`config.mk`:
```
export PLATFORM = ihp-sg13g2
export DESIGN_NAME = cs_adder_pipe
export DESIGN_NICKNAME = d
export VERILOG_FILES = /design/src/rtl/cs_adder_pkg.sv /design/src/rtl/cs_segment.sv /design/src/rtl/cs_adder_pipe.sv
export SDC_FILE = /design/constraint.sdc
export NUM_CORES = 1
export LEC_CHECK = 0
export ABC_AREA = 1
export BUFFER_PORTS_ARGS = -buffer_cell sg13g2_buf_2
export CAP_MARGIN = 10
export CORE_MARGIN = 35
export CORE_UTILIZATION = 58
export CTS_BUF_LIST = sg13g2_buf_8
export CTS_CLUSTER_DIAMETER = 40
export CTS_CLUSTER_SIZE = 8
export DETAILED_ROUTE_END_ITERATION = 10
export HOLD_SLACK_MARGIN = 0.1
export PLACE_DENSITY = 0.85
export SYNTH_ARGS = -nofsm -noshare
export SYNTH_HDL_FRONTEND = slang
export SYNTH_SLANG_ARGS = --single-unit
export TNS_END_PERCENT = 10
```
`constraint.sdc`:
```
create_clock -name clk -period 3.5 [get_ports clk]
set_input_delay 0.175 -clock clk [delete_from_list [all_inputs] [get_ports clk]]
set_output_delay 0.175 -clock clk [all_outputs]
set_load 0.02 [all_outputs]
```
`src/rtl/cs_adder_pkg.sv`:
```
// cs_adder_pkg: shared sizing helpers and operation encoding for the carry-select adder pipeline
package cs_adder_pkg;
  localparam logic OP_ADD = 1'b0;
  localparam logic OP_SUB = 1'b1;
  function automatic int nseg(input int w, input int s);
    return w / s;
  endfunction
  function automatic int nstg(input int w, input int s, input int p);
    return (nseg(w, s) + p - 1) / p;
  endfunction
endpackage

```
`src/rtl/cs_segment.sv`:
```
// cs_segment: one carry-select slice; both carry-in cases are summed up front and cin only picks one
module cs_segment #(
  parameter int SEG = 8
) (
  input  logic [SEG-1:0] a,
  input  logic [SEG-1:0] b,
  input  logic           cin,
  output logic [SEG-1:0] sum,
  output logic           cout,
  output logic           c_msb
);
  logic [SEG:0] r0, r1;
  assign r0 = {1'b0, a} + {1'b0, b};
  assign r1 = {1'b0, a} + {1'b0, b} + (SEG+1)'(1);
  assign {cout, sum} = cin ? r1 : r0;
  // the carry entering the top bit is whatever the top sum bit cannot explain from its own operands
  assign c_msb = sum[SEG-1] ^ a[SEG-1] ^ b[SEG-1];
endmodule

```
`src/rtl/cs_adder_pipe.sv`:
```
// cs_adder_pipe: pipelined carry-select add/sub; each stage resolves SPS segments, valid/ready flow control
module cs_adder_pipe
  import cs_adder_pkg::*;
#(
  parameter int WIDTH = 32,
  parameter int SEG   = 8,
  parameter int SPS   = 2
) (
  input  logic             clk,
  input  logic             rst,
  input  logic             in_valid,
  output logic             in_ready,
  input  logic             sub,
  input  logic             cin,
  input  logic [WIDTH-1:0] a,
  input  logic [WIDTH-1:0] b,
  output logic             out_valid,
  input  logic             out_ready,
  output logic [WIDTH-1:0] q,
  output logic             cout,
  output logic             ovf
);
  localparam int NSEG = nseg(WIDTH, SEG);
  localparam int NSTG = nstg(WIDTH, SEG, SPS);
  if (WIDTH % SEG != 0) begin : g_chk
    $error("cs_adder_pipe: WIDTH must be a multiple of SEG");
  end
  logic [NSTG-1:0] v_q, adv, ld;
  logic            init_q, dn_rdy;
  logic [WIDTH-1:0] a_q [NSTG], b_q [NSTG], q_q [NSTG];
  logic             c_q [NSTG], m_q [NSTG];
  logic [WIDTH-1:0] a_s [NSTG], b_s [NSTG], q_s [NSTG], q_d [NSTG];
  logic             c_s [NSTG], c_d [NSTG], m_d [NSTG];
  logic [WIDTH-1:0] seg_sum;
  logic             seg_m [NSEG];
  function automatic logic [WIDTH-1:0] smask(input int k);
    smask = '0;
    for (int j = 0; j < NSEG; j++)
      if (j / SPS == k) smask[j*SEG +: SEG] = '1;
  endfunction
  // stage inputs: ports for stage 0, previous stage register otherwise; b is pre-inverted for subtract
  always_comb begin
    a_s[0] = a;
    b_s[0] = (sub == OP_SUB) ? ~b : b;
    c_s[0] = (sub == OP_ADD) ? cin : 1'b1;
    q_s[0] = '0;
    for (int k = 1; k < NSTG; k++) begin
      a_s[k] = a_q[k-1];
      b_s[k] = b_q[k-1];
      c_s[k] = c_q[k-1];
      q_s[k] = q_q[k-1];
    end
  end
  for (genvar j = 0; j < NSEG; j++) begin : g_seg
    localparam int K = j / SPS;
    logic           ci, co;
    logic [SEG-1:0] s;
    if (j % SPS == 0) begin : g_first
      assign ci = c_s[K];
    end else begin : g_chain
      assign ci = g_seg[j-1].co;
    end
    cs_segment #(.SEG(SEG)) u_seg (
      .a    (a_s[K][j*SEG +: SEG]),
      .b    (b_s[K][j*SEG +: SEG]),
      .cin  (ci),
      .sum  (s),
      .cout (co),
      .c_msb(seg_m[j])
    );
    assign seg_sum[j*SEG +: SEG] = s;
    if (j % SPS == SPS-1 || j == NSEG-1) begin : g_last
      assign c_d[K] = co;
      assign m_d[K] = seg_m[j];
    end
  end
  always_comb begin
    for (int k = 0; k < NSTG; k++) q_d[k] = (seg_sum & smask(k)) | (q_s[k] & ~smask(k));
  end
  // ready ripples from the output back to stage 0 so bubbles collapse within one cycle
  always_comb begin
    dn_rdy = out_ready;
    for (int k = NSTG-1; k >= 0; k--) begin
      adv[k] = v_q[k] && dn_rdy;
      dn_rdy = !v_q[k] || adv[k];
    end
    ld[0] = in_valid && init_q && dn_rdy;
    for (int k = 1; k < NSTG; k++) ld[k] = adv[k-1];
  end
  always_ff @(posedge clk or posedge rst) begin
    if (rst) begin
      init_q <= 1'b0;
      v_q    <= '0;
      for (int k = 0; k < NSTG; k++) begin
        a_q[k] <= '0;
        b_q[k] <= '0;
        q_q[k] <= '0;
        c_q[k] <= 1'b0;
        m_q[k] <= 1'b0;
      end
    end else begin
      init_q <= 1'b1;
      for (int k = 0; k < NSTG; k++) begin
        v_q[k] <= ld[k] || (v_q[k] && !adv[k]);
        if (ld[k]) begin
          a_q[k] <= a_s[k];
          b_q[k] <= b_s[k];
          q_q[k] <= q_d[k];
          c_q[k] <= c_d[k];
          m_q[k] <= m_d[k];
        end
      end
    end
  end
  assign in_ready  = init_q && dn_rdy;
  assign out_valid = v_q[NSTG-1];
  assign q         = q_q[NSTG-1];
  assign cout      = c_q[NSTG-1];
  assign ovf       = c_q[NSTG-1] ^ m_q[NSTG-1];
endmodule
```
==> results of run 1 <==
==> metrics by stage <==
stage	hold WS [ps]	setup slack, ps	instances	power, W	instance area (sq um)
4_1_cts	120	1180	701	0.00332	10400
6_report	126	1150	701	0.00329	10400
2_1_floorplan	267	1550	549	0.00239	8860
5_1_grt	113	931	701	0.00345	10400
3_3_place_gp	280	1160	674	0.00266	9910
3_5_place_dp	288	936	674	0.00270	9910
==> critical path, stage by stage <==
cell	delay, ps
buf_2	110
buf_1	210
xnor2_1	160
xnor2_1	150
nand3_1	140
nand2_2	60
xor2_1	140
inv_1	60
nor2_2	90
and2_2	140
nand2_2	80
nor2_2	100
nand2_2	70
nand2_2	40
nand4_1	240
nor3_2	170
nand3_1	150
nand2b_2	50
nand3_1	70
nand2_1	40
==> synthesized netlist by cell type, types with 6 or more instances <==
cell | n | area, sq um
a21oi_1 | 39 | 354
and2_1 | 6 | 54.4
nand2b_1 | 6 | 54.4
nor2_1 | 43 | 312
xnor2_1 | 44 | 639
xor2_1 | 59 | 856
nand2_1 | 91 | 660
inv_1 | 40 | 218
o21ai_1 | 41 | 372
buf_1 | 17 | 123
nand3_1 | 13 | 118
mux2_1 | 21 | 381
dfrbpq_1 | 86 | 4210
nand2_2 | 10 | 109
==> cell usage in the layout, fill, tap and decap left out <==
cell type  instances
nor2b_1            5
buf_8             17
a21oi_2            1
nand4_1            4
inv_1             50
o21ai_1           41
inv_4              1
a21oi_1           39
nor3_2             2
buf_1             39
nor2_1            43
tiehi              1
nor4_1             1
buf_2            105
nand2_1           91
mux2_1            21
a22oi_1            1
inv_2              3
nand2_2           10
dfrbpq_1          86
xnor2_1           44
nor2_2             5
and2_1             6
nand3_1           13
and2_2             1
a21o_1             3
nand2b_1           6
nand2b_2           1
nor2b_2            1
xor2_1            59
or2_1              1
==> final cells by class <==
| type | instances | area (sq um) |
|---|---|---|
| Inverter | 44 | 250 |
| Clock inverter | 10 | 54.4 |
| Sequential cell | 86 | 4210 |
| Clock buffer | 17 | 401 |
| Tie cell | 1 | 7.26 |
| Timing Repair Buffer | 144 | 1240 |
| Multi-Input combinational cell | 399 | 4210 |
| Fill cell | 697 | 4090 |
==> registers in the layout, summed over array words and instances (netlist names), 2 cells and up <==
name and flops:
v_q 2, a_q 16, b_q 16, q 32
q_q 16
==> layer usage <==
| layer | GRT usage | vias up | part of all wire |
|---|---|---|---|
| Metal5 | 0 | - | 0 |
| Metal4 | 0.000470 | 0 | 0.028 |
| Metal1 | - | 2114 | - |
| Metal3 | 0.0945 | 76 | 0.42 |
| Metal2 | 0.159 | 1631 | 0.55 |
==> final timing paths <==
kind,start,endpoint,slack [ps],depth (start not counted)
worst max-delay path,sub,q_q[47],1150,20
worst min-delay path,a[26],a_q[58],130,3
worst max register to register,b_q[48],q[31],1230,19
worst min register to register,q[5],q[5],290,2
max in group asynchronous,rst,cout,2380,6
min in group asynchronous,rst,q_q[34],200,2
==> report_power, final <==
part | switching, W | total [W] | internal [W]
Clock | 0.000251 | 0.000613 | 0.000362
Sequential | 0.000107 | 0.00180 | 0.00169
Combinational | 0.000492 | 0.000877 | 0.000385
==> cell families (layout without fill, tap and decap cells) <==
family,after synthesis,count (layout)
mux,21,21
flops,86,86
xor+xnor,103,103
other cells,1,1
simple gates,190,190
buf+inv,63,215
compound gates,85,85
==> impl_metrics.json, run 1 <==
{
  "peakVddDrop_mv": 5.03,
  "taps": 0,
  "drc_errors": 0,
  "leakagePower_nw": 319,
  "wirelength_mm": 17.2,
  "dieWidth_um": 194,
  "setup_tns_ps": 0,
  "synth-xor-area-share": 0.169,
  "start_kind": "input port",
  "grt_pass1_wl_mm": 25.9,
  "dr_wl_metal3_mm": 7.30,
  "insertion_delay_ps": 230,
  "ant_nets": 0,
  "slew_headroom": 0.889,
  "viasPerCell": 5.45,
  "cts.sinks": 86,
  "via_count": 3821,
  "worst_pin_slew_ps": 278,
  "ys_warn_count": 1,
  "path_max_fanout": 7,
  "crit_arrival_ps": 2460,
  "fin_util": 0.717,
  "die_h_um": 194,
  "cts-root-buf": "buf_8",
  "gp_congestion": 0.552,
  "wl_per_cell_um": 24.5,
  "ys_seq_area_frac": 0.475,
  "ys_types": 31,
  "numPortBuffers": 105,
  "min_period_ps": 2350,
  "die_area_sq_mm": 0.0375,
  "cts_made_buffers": 17,
  "grt_max_degree": 17,
  "ctsHoldBuffers": 0,
  "failed_checks": "max-fanout violations",
  "dp_hpwl_mm": 14.4,
  "synth.avg_cell_area_sq_um": 16.1,
  "fin_nets": 763,
  "io_pins": 106,
  "synth_mux_area_frac": 0.0430,
  "clk_pin_slew_ps": 30,
  "cts.repair.resized": 0,
  "fmax_ghz": 0.426,
  "p_per_area_mw_per_mm2": 317,
  "areaGrowthSynthToFinish_pct": 17.0,
  "grt-ovfl-total": 0,
  "diodes": 0,
  "synth_comb_area_leader": "simple AND/OR/NAND/NOR gates",
  "cts_setup_buffers": 0,
  "drv_fanout": 1,
  "ys_ff_latch": 86,
  "drt_iter0_drc": 185,
  "syn-cell-area_sq_mm": 0.00886,
  "initial_core_util": 0.613,
  "dr.pass1.iters": 4,
  "cp-end-kind": "flip-flop",
  "max_cap_violations": 0,
  "cts_tree": "built",
  "rows": 31,
  "grt_antenna_before_repair": 0,
  "syn_inst": 549,
  "cts_max_level": 4,
  "cp.required_ps": 3610,
  "setup_viol": 0,
  "drive_gt1_frac": 0.210,
  "grt_use_total": 0.0618,
  "metal2Wirelength_mm": 9.42,
  "hold_violations": 0,
  "timing.final.crit_share": 0.671,
  "hold_class": "in -> reg",
  "ys.flop_type": "dfrbpq_1",
  "rsz0062_at_grt": "false",
  "wl_metal4_um": 478,
  "clock_path_buffers": 2,
  "fin_skew_ps": 5.18,
  "critPathKind": "in -> reg",
  "synthSimpleGateAreaFrac": 0.174,
  "grt_pass1_vias": 3871,
  "status": "finished with violations",
  "synth_compound_area_frac": 0.0891,
  "synth.net_count": 619,
  "final-max-slew-violation-count": 0,
  "core_sq_mm": 0.0145
}
Note: power is estimated with default switching activity, not from simulation.
==> run 2: changes to the inputs <==
--- a/config.mk
+++ b/config.mk
@@ -9,13 +9,13 @@
 export BUFFER_PORTS_ARGS = -buffer_cell sg13g2_buf_2
 export CAP_MARGIN = 10
 export CORE_MARGIN = 35
-export CORE_UTILIZATION = 58
+export CORE_UTILIZATION = 52
 export CTS_BUF_LIST = sg13g2_buf_8
 export CTS_CLUSTER_DIAMETER = 40
 export CTS_CLUSTER_SIZE = 8
 export DETAILED_ROUTE_END_ITERATION = 10
 export HOLD_SLACK_MARGIN = 0.1
-export PLACE_DENSITY = 0.85
+export PLACE_DENSITY = 0.8
 export SYNTH_ARGS = -nofsm -noshare
 export SYNTH_HDL_FRONTEND = slang
 export SYNTH_SLANG_ARGS = --single-unit
==> constraint.sdc (replaced) <==
create_clock -name clk -period 1.95 [get_ports clk]
set_input_delay 0.0975 -clock clk [delete_from_list [all_inputs] [get_ports clk]]
set_output_delay 0.0975 -clock clk [all_outputs]
set_load 0.02 [all_outputs]
==> run 2 against run 1 <==
  * Clock power up 79%
  * Die area up 7.3%
  * Design area up 9.4%
  * Clock-buffer cell count unchanged
  * Final cell count up 12%
  * Global-route usage down 0.14 points
  * Largest power group unchanged
  * Total power up 84%
  * Clock skew down 0.82 ps
  * The flow finishes with violations (max-fanout violations, negative setup slack)
  * Highest routed layer unchanged
  * Critical path depth down 2
  * Non-clock buffer count up 86
  * Setup slack worse by 1200 ps
  * Largest cell class is now multi-input gates
==> impl_metrics.json, run 2 (synthesis results as in run 1) <==
{
  "rows": 33,
  "hold_violations": 0,
  "rrSetupSlack_ps": -70,
  "final_common_cell": "buf_2",
  "viasPerCell": 5.26,
  "slew_headroom": 0.881,
  "wl_per_cell_um": 23.0,
  "path_buf_inv": 2,
  "place_area_sq_mm": 0.0102,
  "grt_pass1_wl_mm": 27.3,
  "status": "finished with violations",
  "crit_arrival_ps": 2130,
  "cts_made_buffers": 17,
  "swShare": 0.259,
  "ant_nets": 0,
  "clock_power_share": 0.182,
  "fin_nets": 849,
  "cts-root-buf": "buf_8",
  "holdWs_ps": 151,
  "grt_pass1_vias": 4120,
  "critPathKind": "reg -> reg",
  "intPower_w": 0.00449,
  "failed_checks": "max-fanout violations, negative setup slack",
  "cts_max_level": 4,
  "final_cells": 787,
  "gp_congestion": 0.554,
  "timing.final.crit_share": 1.04,
  "setup_viol": 4,
  "p_per_area_mw_per_mm2": 534,
  "largest_reg_flops": 32,
  "design_area_sq_mm": 0.0113,
  "max_cap_violations": 0,
  "die_h_um": 201,
  "crit_family": "simple AND/OR/NAND/NOR gates",
  "worst_pin_slew_ps": 299,
  "wirelength_mm": 18.1,
  "dr.pass1.iters": 4,
  "fin_util": 0.699,
  "crit_start": "a_q[48]",
  "taps": 0,
  "drive_gt1_frac": 0.205,
  "die_area_sq_mm": 0.0402,
  "cp-end-kind": "flip-flop",
  "drc_errors": 0,
  "worst_slack_ps": -71.5,
  "p_comb_frac": 0.287,
  "grt_max_degree": 17,
  "switching_power_w": 0.00157,
  "final-max-slew-violation-count": 0,
  "grt_antenna_before_repair": 0,
  "drt_iter0_drc": 218,
  "path_cells": "buf_1 > xor2_1 > and2_1 > nand2_1 > nor2_1 > and2_1 > nand2_1 > inv_1 > nand2_1 > nor2_2 > nand2_1 > nand2_2 > nand4_1 > nor3_2 > nand3_1 > nand2b_1 > nand3_1 > nand2_1",
  "fmax_ghz": 0.495,
  "io_pins": 106,
  "cpMostUsedCell": "nand2_1",
  "insertion_delay_ps": 230,
  "cpPeakStageDelay_ps": 190,
  "drv_fanout": 1,
  "path_max_fanout": 4,
  "cp.required_ps": 2060,
  "core_sq_mm": 0.0162,
  "cts_tree": "built",
  "pre_cts_ws_ps": -86.3,
  "start_kind": "flip-flop",
  "via_count": 4139,
  "clock_path_buffers": 2,
  "clk_pin_slew_ps": 30,
  "grt-ovfl-total": 0,
  "areaGrowthSynthToFinish_pct": 28.0,
  "peakVddDrop_mv": 8.19,
  "cts.sinks": 86,
  "reg2reg_from": "a_q[48]",
  "crit_path_top_delay_cell": "dfrbpq_2",
  "fin_skew_ps": 4.36,
  "rsz0062_at_grt": "true",
  "grt_use_total": 0.0603,
  "dp_hpwl_mm": 14.3,
  "hold_class": "in -> reg",
  "pwr-share-seq": 0.532,
  "dieWidth_um": 201,
  "diodes": 0,
  "initial_core_util": 0.546,
  "place_inst": 715,
  "min_period_ps": 2020,
  "numPortBuffers": 105,
  "final_cell_mix": "buf_2 (109), buf_1 (87), nand2_1 (86)",
  "hp-start": "in_valid",
  "leakagePower_nw": 389
}
-- run 2: final timing paths --
path / endpoint / depth (start not counted)
min in group asynchronous: a_q[53] / 2
setup / recovery: q[31] / 18
max in group asynchronous: q[15] / 5
setup reg to reg: q[31] / 18
hold / removal: v_q[0] / 3
hold reg to reg: q[3] / 2
-- run 2: power by group through the flow --
| stage | combinational, W | sequential, W | clock (W) |
|---|---|---|---|
| after floorplan | 0.000910 | 0.00338 | 0 |
| after global placement | 0.00162 | 0.00322 | 0 |
| after detailed placement | 0.00166 | 0.00324 | 0 |
| after CTS | 0.00174 | 0.00323 | 0.00112 |
| after global routing | 0.00192 | 0.00326 | 0.00119 |
| final | 0.00174 | 0.00322 | 0.00110 |
-- run 2: per-stage QoR --
stage / total power, W / TNS [ps]
final: 0.00606 / -158
after global routing: 0.00637 / -1680
after CTS: 0.00609 / -39.4
after detailed placement: 0.00490 / -313
after global placement: 0.00484 / -7.74
after floorplan: 0.00429 / 0
-- run 2: cell type report --
| class | count | area, sq um |
|---|---|---|
| fillers | 755 | 4880 |
| multi-input cells | 399 | 4230 |
| flip-flops and latches | 86 | 4220 |
| repair buffers | 230 | 2180 |
| clock buffers | 17 | 401 |
| inverters | 44 | 250 |
| clock inverters | 10 | 54.4 |
| tie cells | 1 | 7.26 |
-- run 2: metal layers --
metal	global-route usage	wire (um)
Metal4	0	262
Metal5	0	0
Metal2	0.156	10200
Metal3	0.0922	7620
-- run 2: what timing repair did --
item                       4_1_cts  5_1_grt
hold endpoints to repair        34        0
resized for setup                9        0
pin swaps                        7        7
setup endpoints to repair        5       11
setup buffers                    9        3
hold buffers                    33        0
-- run 2: worst min-delay path, stage by stage --
cell and delay, ps:
buf_2 60, nand2_1 120, nand2_1 70
==> run 3: changes to the inputs <==
--- a/config.mk
+++ b/config.mk
@@ -5,11 +5,11 @@
 export SDC_FILE = /design/constraint.sdc
 export NUM_CORES = 1
 export LEC_CHECK = 0
-export ABC_AREA = 1
+export ABC_AREA = 0
 export BUFFER_PORTS_ARGS = -buffer_cell sg13g2_buf_2
 export CAP_MARGIN = 10
 export CORE_MARGIN = 35
-export CORE_UTILIZATION = 52
+export CORE_UTILIZATION = 54
 export CTS_BUF_LIST = sg13g2_buf_8
 export CTS_CLUSTER_DIAMETER = 40
 export CTS_CLUSTER_SIZE = 8
==> constraint.sdc (replaced) <==
create_clock -name clk -period 1.8 [get_ports clk]
set_input_delay 0.09 -clock clk [delete_from_list [all_inputs] [get_ports clk]]
set_output_delay 0.09 -clock clk [all_outputs]
set_load 0.02 [all_outputs]
==> run 3 against run 2 <==
  * The flow still finishes with violations (max-fanout violations, negative setup slack)
  * Critical endpoint is now q[29]
  * Critical path depth decreased by 3
  * Register-to-register slack got worse by 150 ps
  * Largest cell class unchanged
  * Synthesized cell count increased by 35%
  * Total power rose by 17%
  * Fmax hardly changed
==> impl_metrics.json, run 3 <==
{
  "grt_use_total": 0.0747,
  "largest_reg_flops": 32,
  "synth_area_leader_cell": "dfrbpq_1",
  "final_cell_mix": "buf_1 (184), buf_2 (117), o21ai_1 (88)",
  "ant_nets": 0,
  "ys.flop_type": "dfrbpq_1",
  "synth.avg_cell_area_sq_um": 14.8,
  "taps": 0,
  "cts-root-buf": "buf_8",
  "fmax_ghz": 0.494,
  "design_area_sq_mm": 0.0142,
  "fin_skew_ps": 6.58,
  "timing.final.crit_share": 1.12,
  "final_cells": 1061,
  "worst_pin_slew_ps": 296,
  "cts_tree": "built",
  "critPathKind": "reg -> reg",
  "synth_top_area_frac": 0.383,
  "drive_gt1_frac": 0.150,
  "path_max_fanout": 6,
  "p_comb_frac": 0.326,
  "clock_path_buffers": 2,
  "wirelength_mm": 25.7,
  "fin_nets": 1123,
  "swShare": 0.278,
  "dp_hpwl_mm": 20.5,
  "final-max-slew-violation-count": 0,
  "setup_viol": 11,
  "start_kind": "flip-flop",
  "cts_max_level": 4,
  "hold_class": "in -> reg",
  "cp.required_ps": 1910,
  "cts_made_buffers": 17,
  "drc_errors": 0,
  "grt_max_degree": 17,
  "rsz0062_at_grt": "true",
  "failed_checks": "max-fanout violations, negative setup slack",
  "p_per_area_mw_per_mm2": 499,
  "ys_seq_area_frac": 0.383,
  "syn-cell-area_sq_mm": 0.0110,
  "intPower_w": 0.00513,
  "grt_pass1_wl_mm": 40.1,
  "pwr-share-seq": 0.505,
  "final_common_cell": "buf_1",
  "wl_metal4_mm": 1.49,
  "numPortBuffers": 105,
  "clk_pin_slew_ps": 30,
  "synthTopCellsByArea": "dfrbpq_1 (38%), xnor2_1 (8.7%), mux2_1 (7.3%), o21ai_1 (7.3%), nand2_1 (5.5%)",
  "ys_types": 34,
  "areaGrowthSynthToFinish_pct": 29.4,
  "grt_antenna_before_repair": 0,
  "diodes": 0,
  "io_pins": 106,
  "wl_per_cell_um": 24.2,
  "cts.sinks": 86,
  "ys_ff_latch": 86,
  "synth.net_count": 813,
  "core_sq_mm": 0.0199,
  "leakagePower_nw": 467,
  "ys_warn_count": 1,
  "initial_core_util": 0.552,
  "crit_arrival_ps": 2130,
  "gp_congestion": 0.540,
  "place_area_sq_mm": 0.0130,
  "max_cap_violations": 0,
  "slew_headroom": 0.882,
  "viasPerCell": 5.92,
  "grt-ovfl-total": 0,
  "clock_power_share": 0.169,
  "min_period_ps": 2020,
  "via_count": 6283,
  "hold_violations": 0,
  "place_inst": 992,
  "dieWidth_um": 213,
  "dr_wl_metal3_mm": 9.95,
  "synthTopCellsByCount": "o21ai_1 (88), dfrbpq_1 (86), nand2_1 (83), xnor2_1 (66), nor2_1 (58)",
  "drt_iter0_drc": 405,
  "drv_fanout": 1,
  "switching_power_w": 0.00197,
  "peakVddDrop_mv": 15.1,
  "rows": 37,
  "yosysMostFrequentCell": "o21ai_1",
  "dr.pass1.iters": 5,
  "insertion_delay_ps": 230,
  "metal2Wirelength_mm": 14.2,
  "status": "finished with violations",
  "cp-end-kind": "flip-flop",
  "grt_pass1_vias": 6215,
  "die_area_sq_mm": 0.0453,
  "worst_slack_ps": -223,
  "holdWs_ps": 169,
  "syn_inst": 743,
  "die_h_um": 213
}
-- run 3: cell count changes after synthesis, sizes merged, moves of 22 or more --
| cell | delta |
|---|---|
| xnor2 | +22 |
| inv | -24 |
| mux2 | +23 |
| buf | +32 |
| o21ai | +47 |
| xor2 | -28 |
-- run 3: cell families (layout without fill, tap and decap cells) --
logic type,after synthesis,count (layout),share of synthesized area
AO/OA/AOI/OAI,162,162,0.145
XOR/XNOR,97,97,0.128
buffers and inverters,71,389,0.0488
flip-flops,86,86,0.383
multiplexers,44,44,0.0725
other,1,1,0.000659
AND/OR/NAND/NOR,282,282,0.222
-- run 3: final cells by class --
type                    instances  area [sq um]
inverters                      20           109
repair buffers                342          3160
flip-flops and latches         86          4220
tie cells                       1          7.26
clock inverters                10          54.4
clock buffers                  17           401
fillers                       899          5690
multi-input cells             585          6290
-- run 3: path summary, 6_finish.rpt --
kind	cells past startpoint	endpoint	slack, ps	from
max	15	q[29]	-220	b_q[49]
min	4	q_q[33]	170	cin
max reg2reg	15	q[29]	-220	b_q[49]
min reg2reg	2	q_q[42]	280	q_q[42]
max in group asynchronous	4	q[29]	1050	rst
min in group asynchronous	2	g_seg[2].ci	260	rst
-- run 3: through the flow --
step / setup slack [ps] / TNS [ps] / util / total power, W
final: -223 / -1370 / 0.714 / 0.00710
after global routing: -367 / -3650 / 0.714 / 0.00747
after CTS: -166 / -985 / 0.709 / 0.00710
after detailed placement: -433 / -4090 / 0.654 / 0.00582
after global placement: -301 / -2100 / 0.654 / 0.00571
after floorplan: -194 / -1040 / - / 0.00495
-- run 3: repair_timing --
| action | 4_1_cts | 5_1_grt |
|---|---|---|
| hold buffers | 34 | 0 |
| setup buffers | 6 | 5 |
| hold endpoints to repair | 35 | 0 |
| pin swaps | 22 | 21 |
| gates resized for setup | 10 | 15 |
| setup endpoints to repair | 15 | 19 |
-- run 3: power groups by stage --
stage | Combinational (W) | Sequential [W] | Clock (W)
4_1_cts | 0.00228 | 0.00359 | 0.00122
6_report | 0.00231 | 0.00359 | 0.00120
3_3_place_gp | 0.00213 | 0.00359 | 0
5_1_grt | 0.00254 | 0.00364 | 0.00129
3_5_place_dp | 0.00221 | 0.00361 | 0
2_1_floorplan | 0.00123 | 0.00372 | 0
-- run 3: layer usage --
layer,global-route usage,up-vias,part of all wire
Metal5,0,-,0
Metal4,0.00315,0,0.058
Metal3,0.104,255,0.39
Metal2,0.202,2798,0.55
Metal1,-,3230,-
-- run 3: worst max-delay path: stages, from the launching register on --
cell	delay, ps
dfrbpq_2	190
a22oi_1	110
o21ai_1	90
buf_2	110
a21o_1	140
buf_1	70
buf_1	60
a221oi_1	180
a221oi_1	160
o21ai_1	170
buf_2	130
o21ai_1	70
a21oi_2	110
a21oi_2	50
xnor2_1	120
mux2_1	130
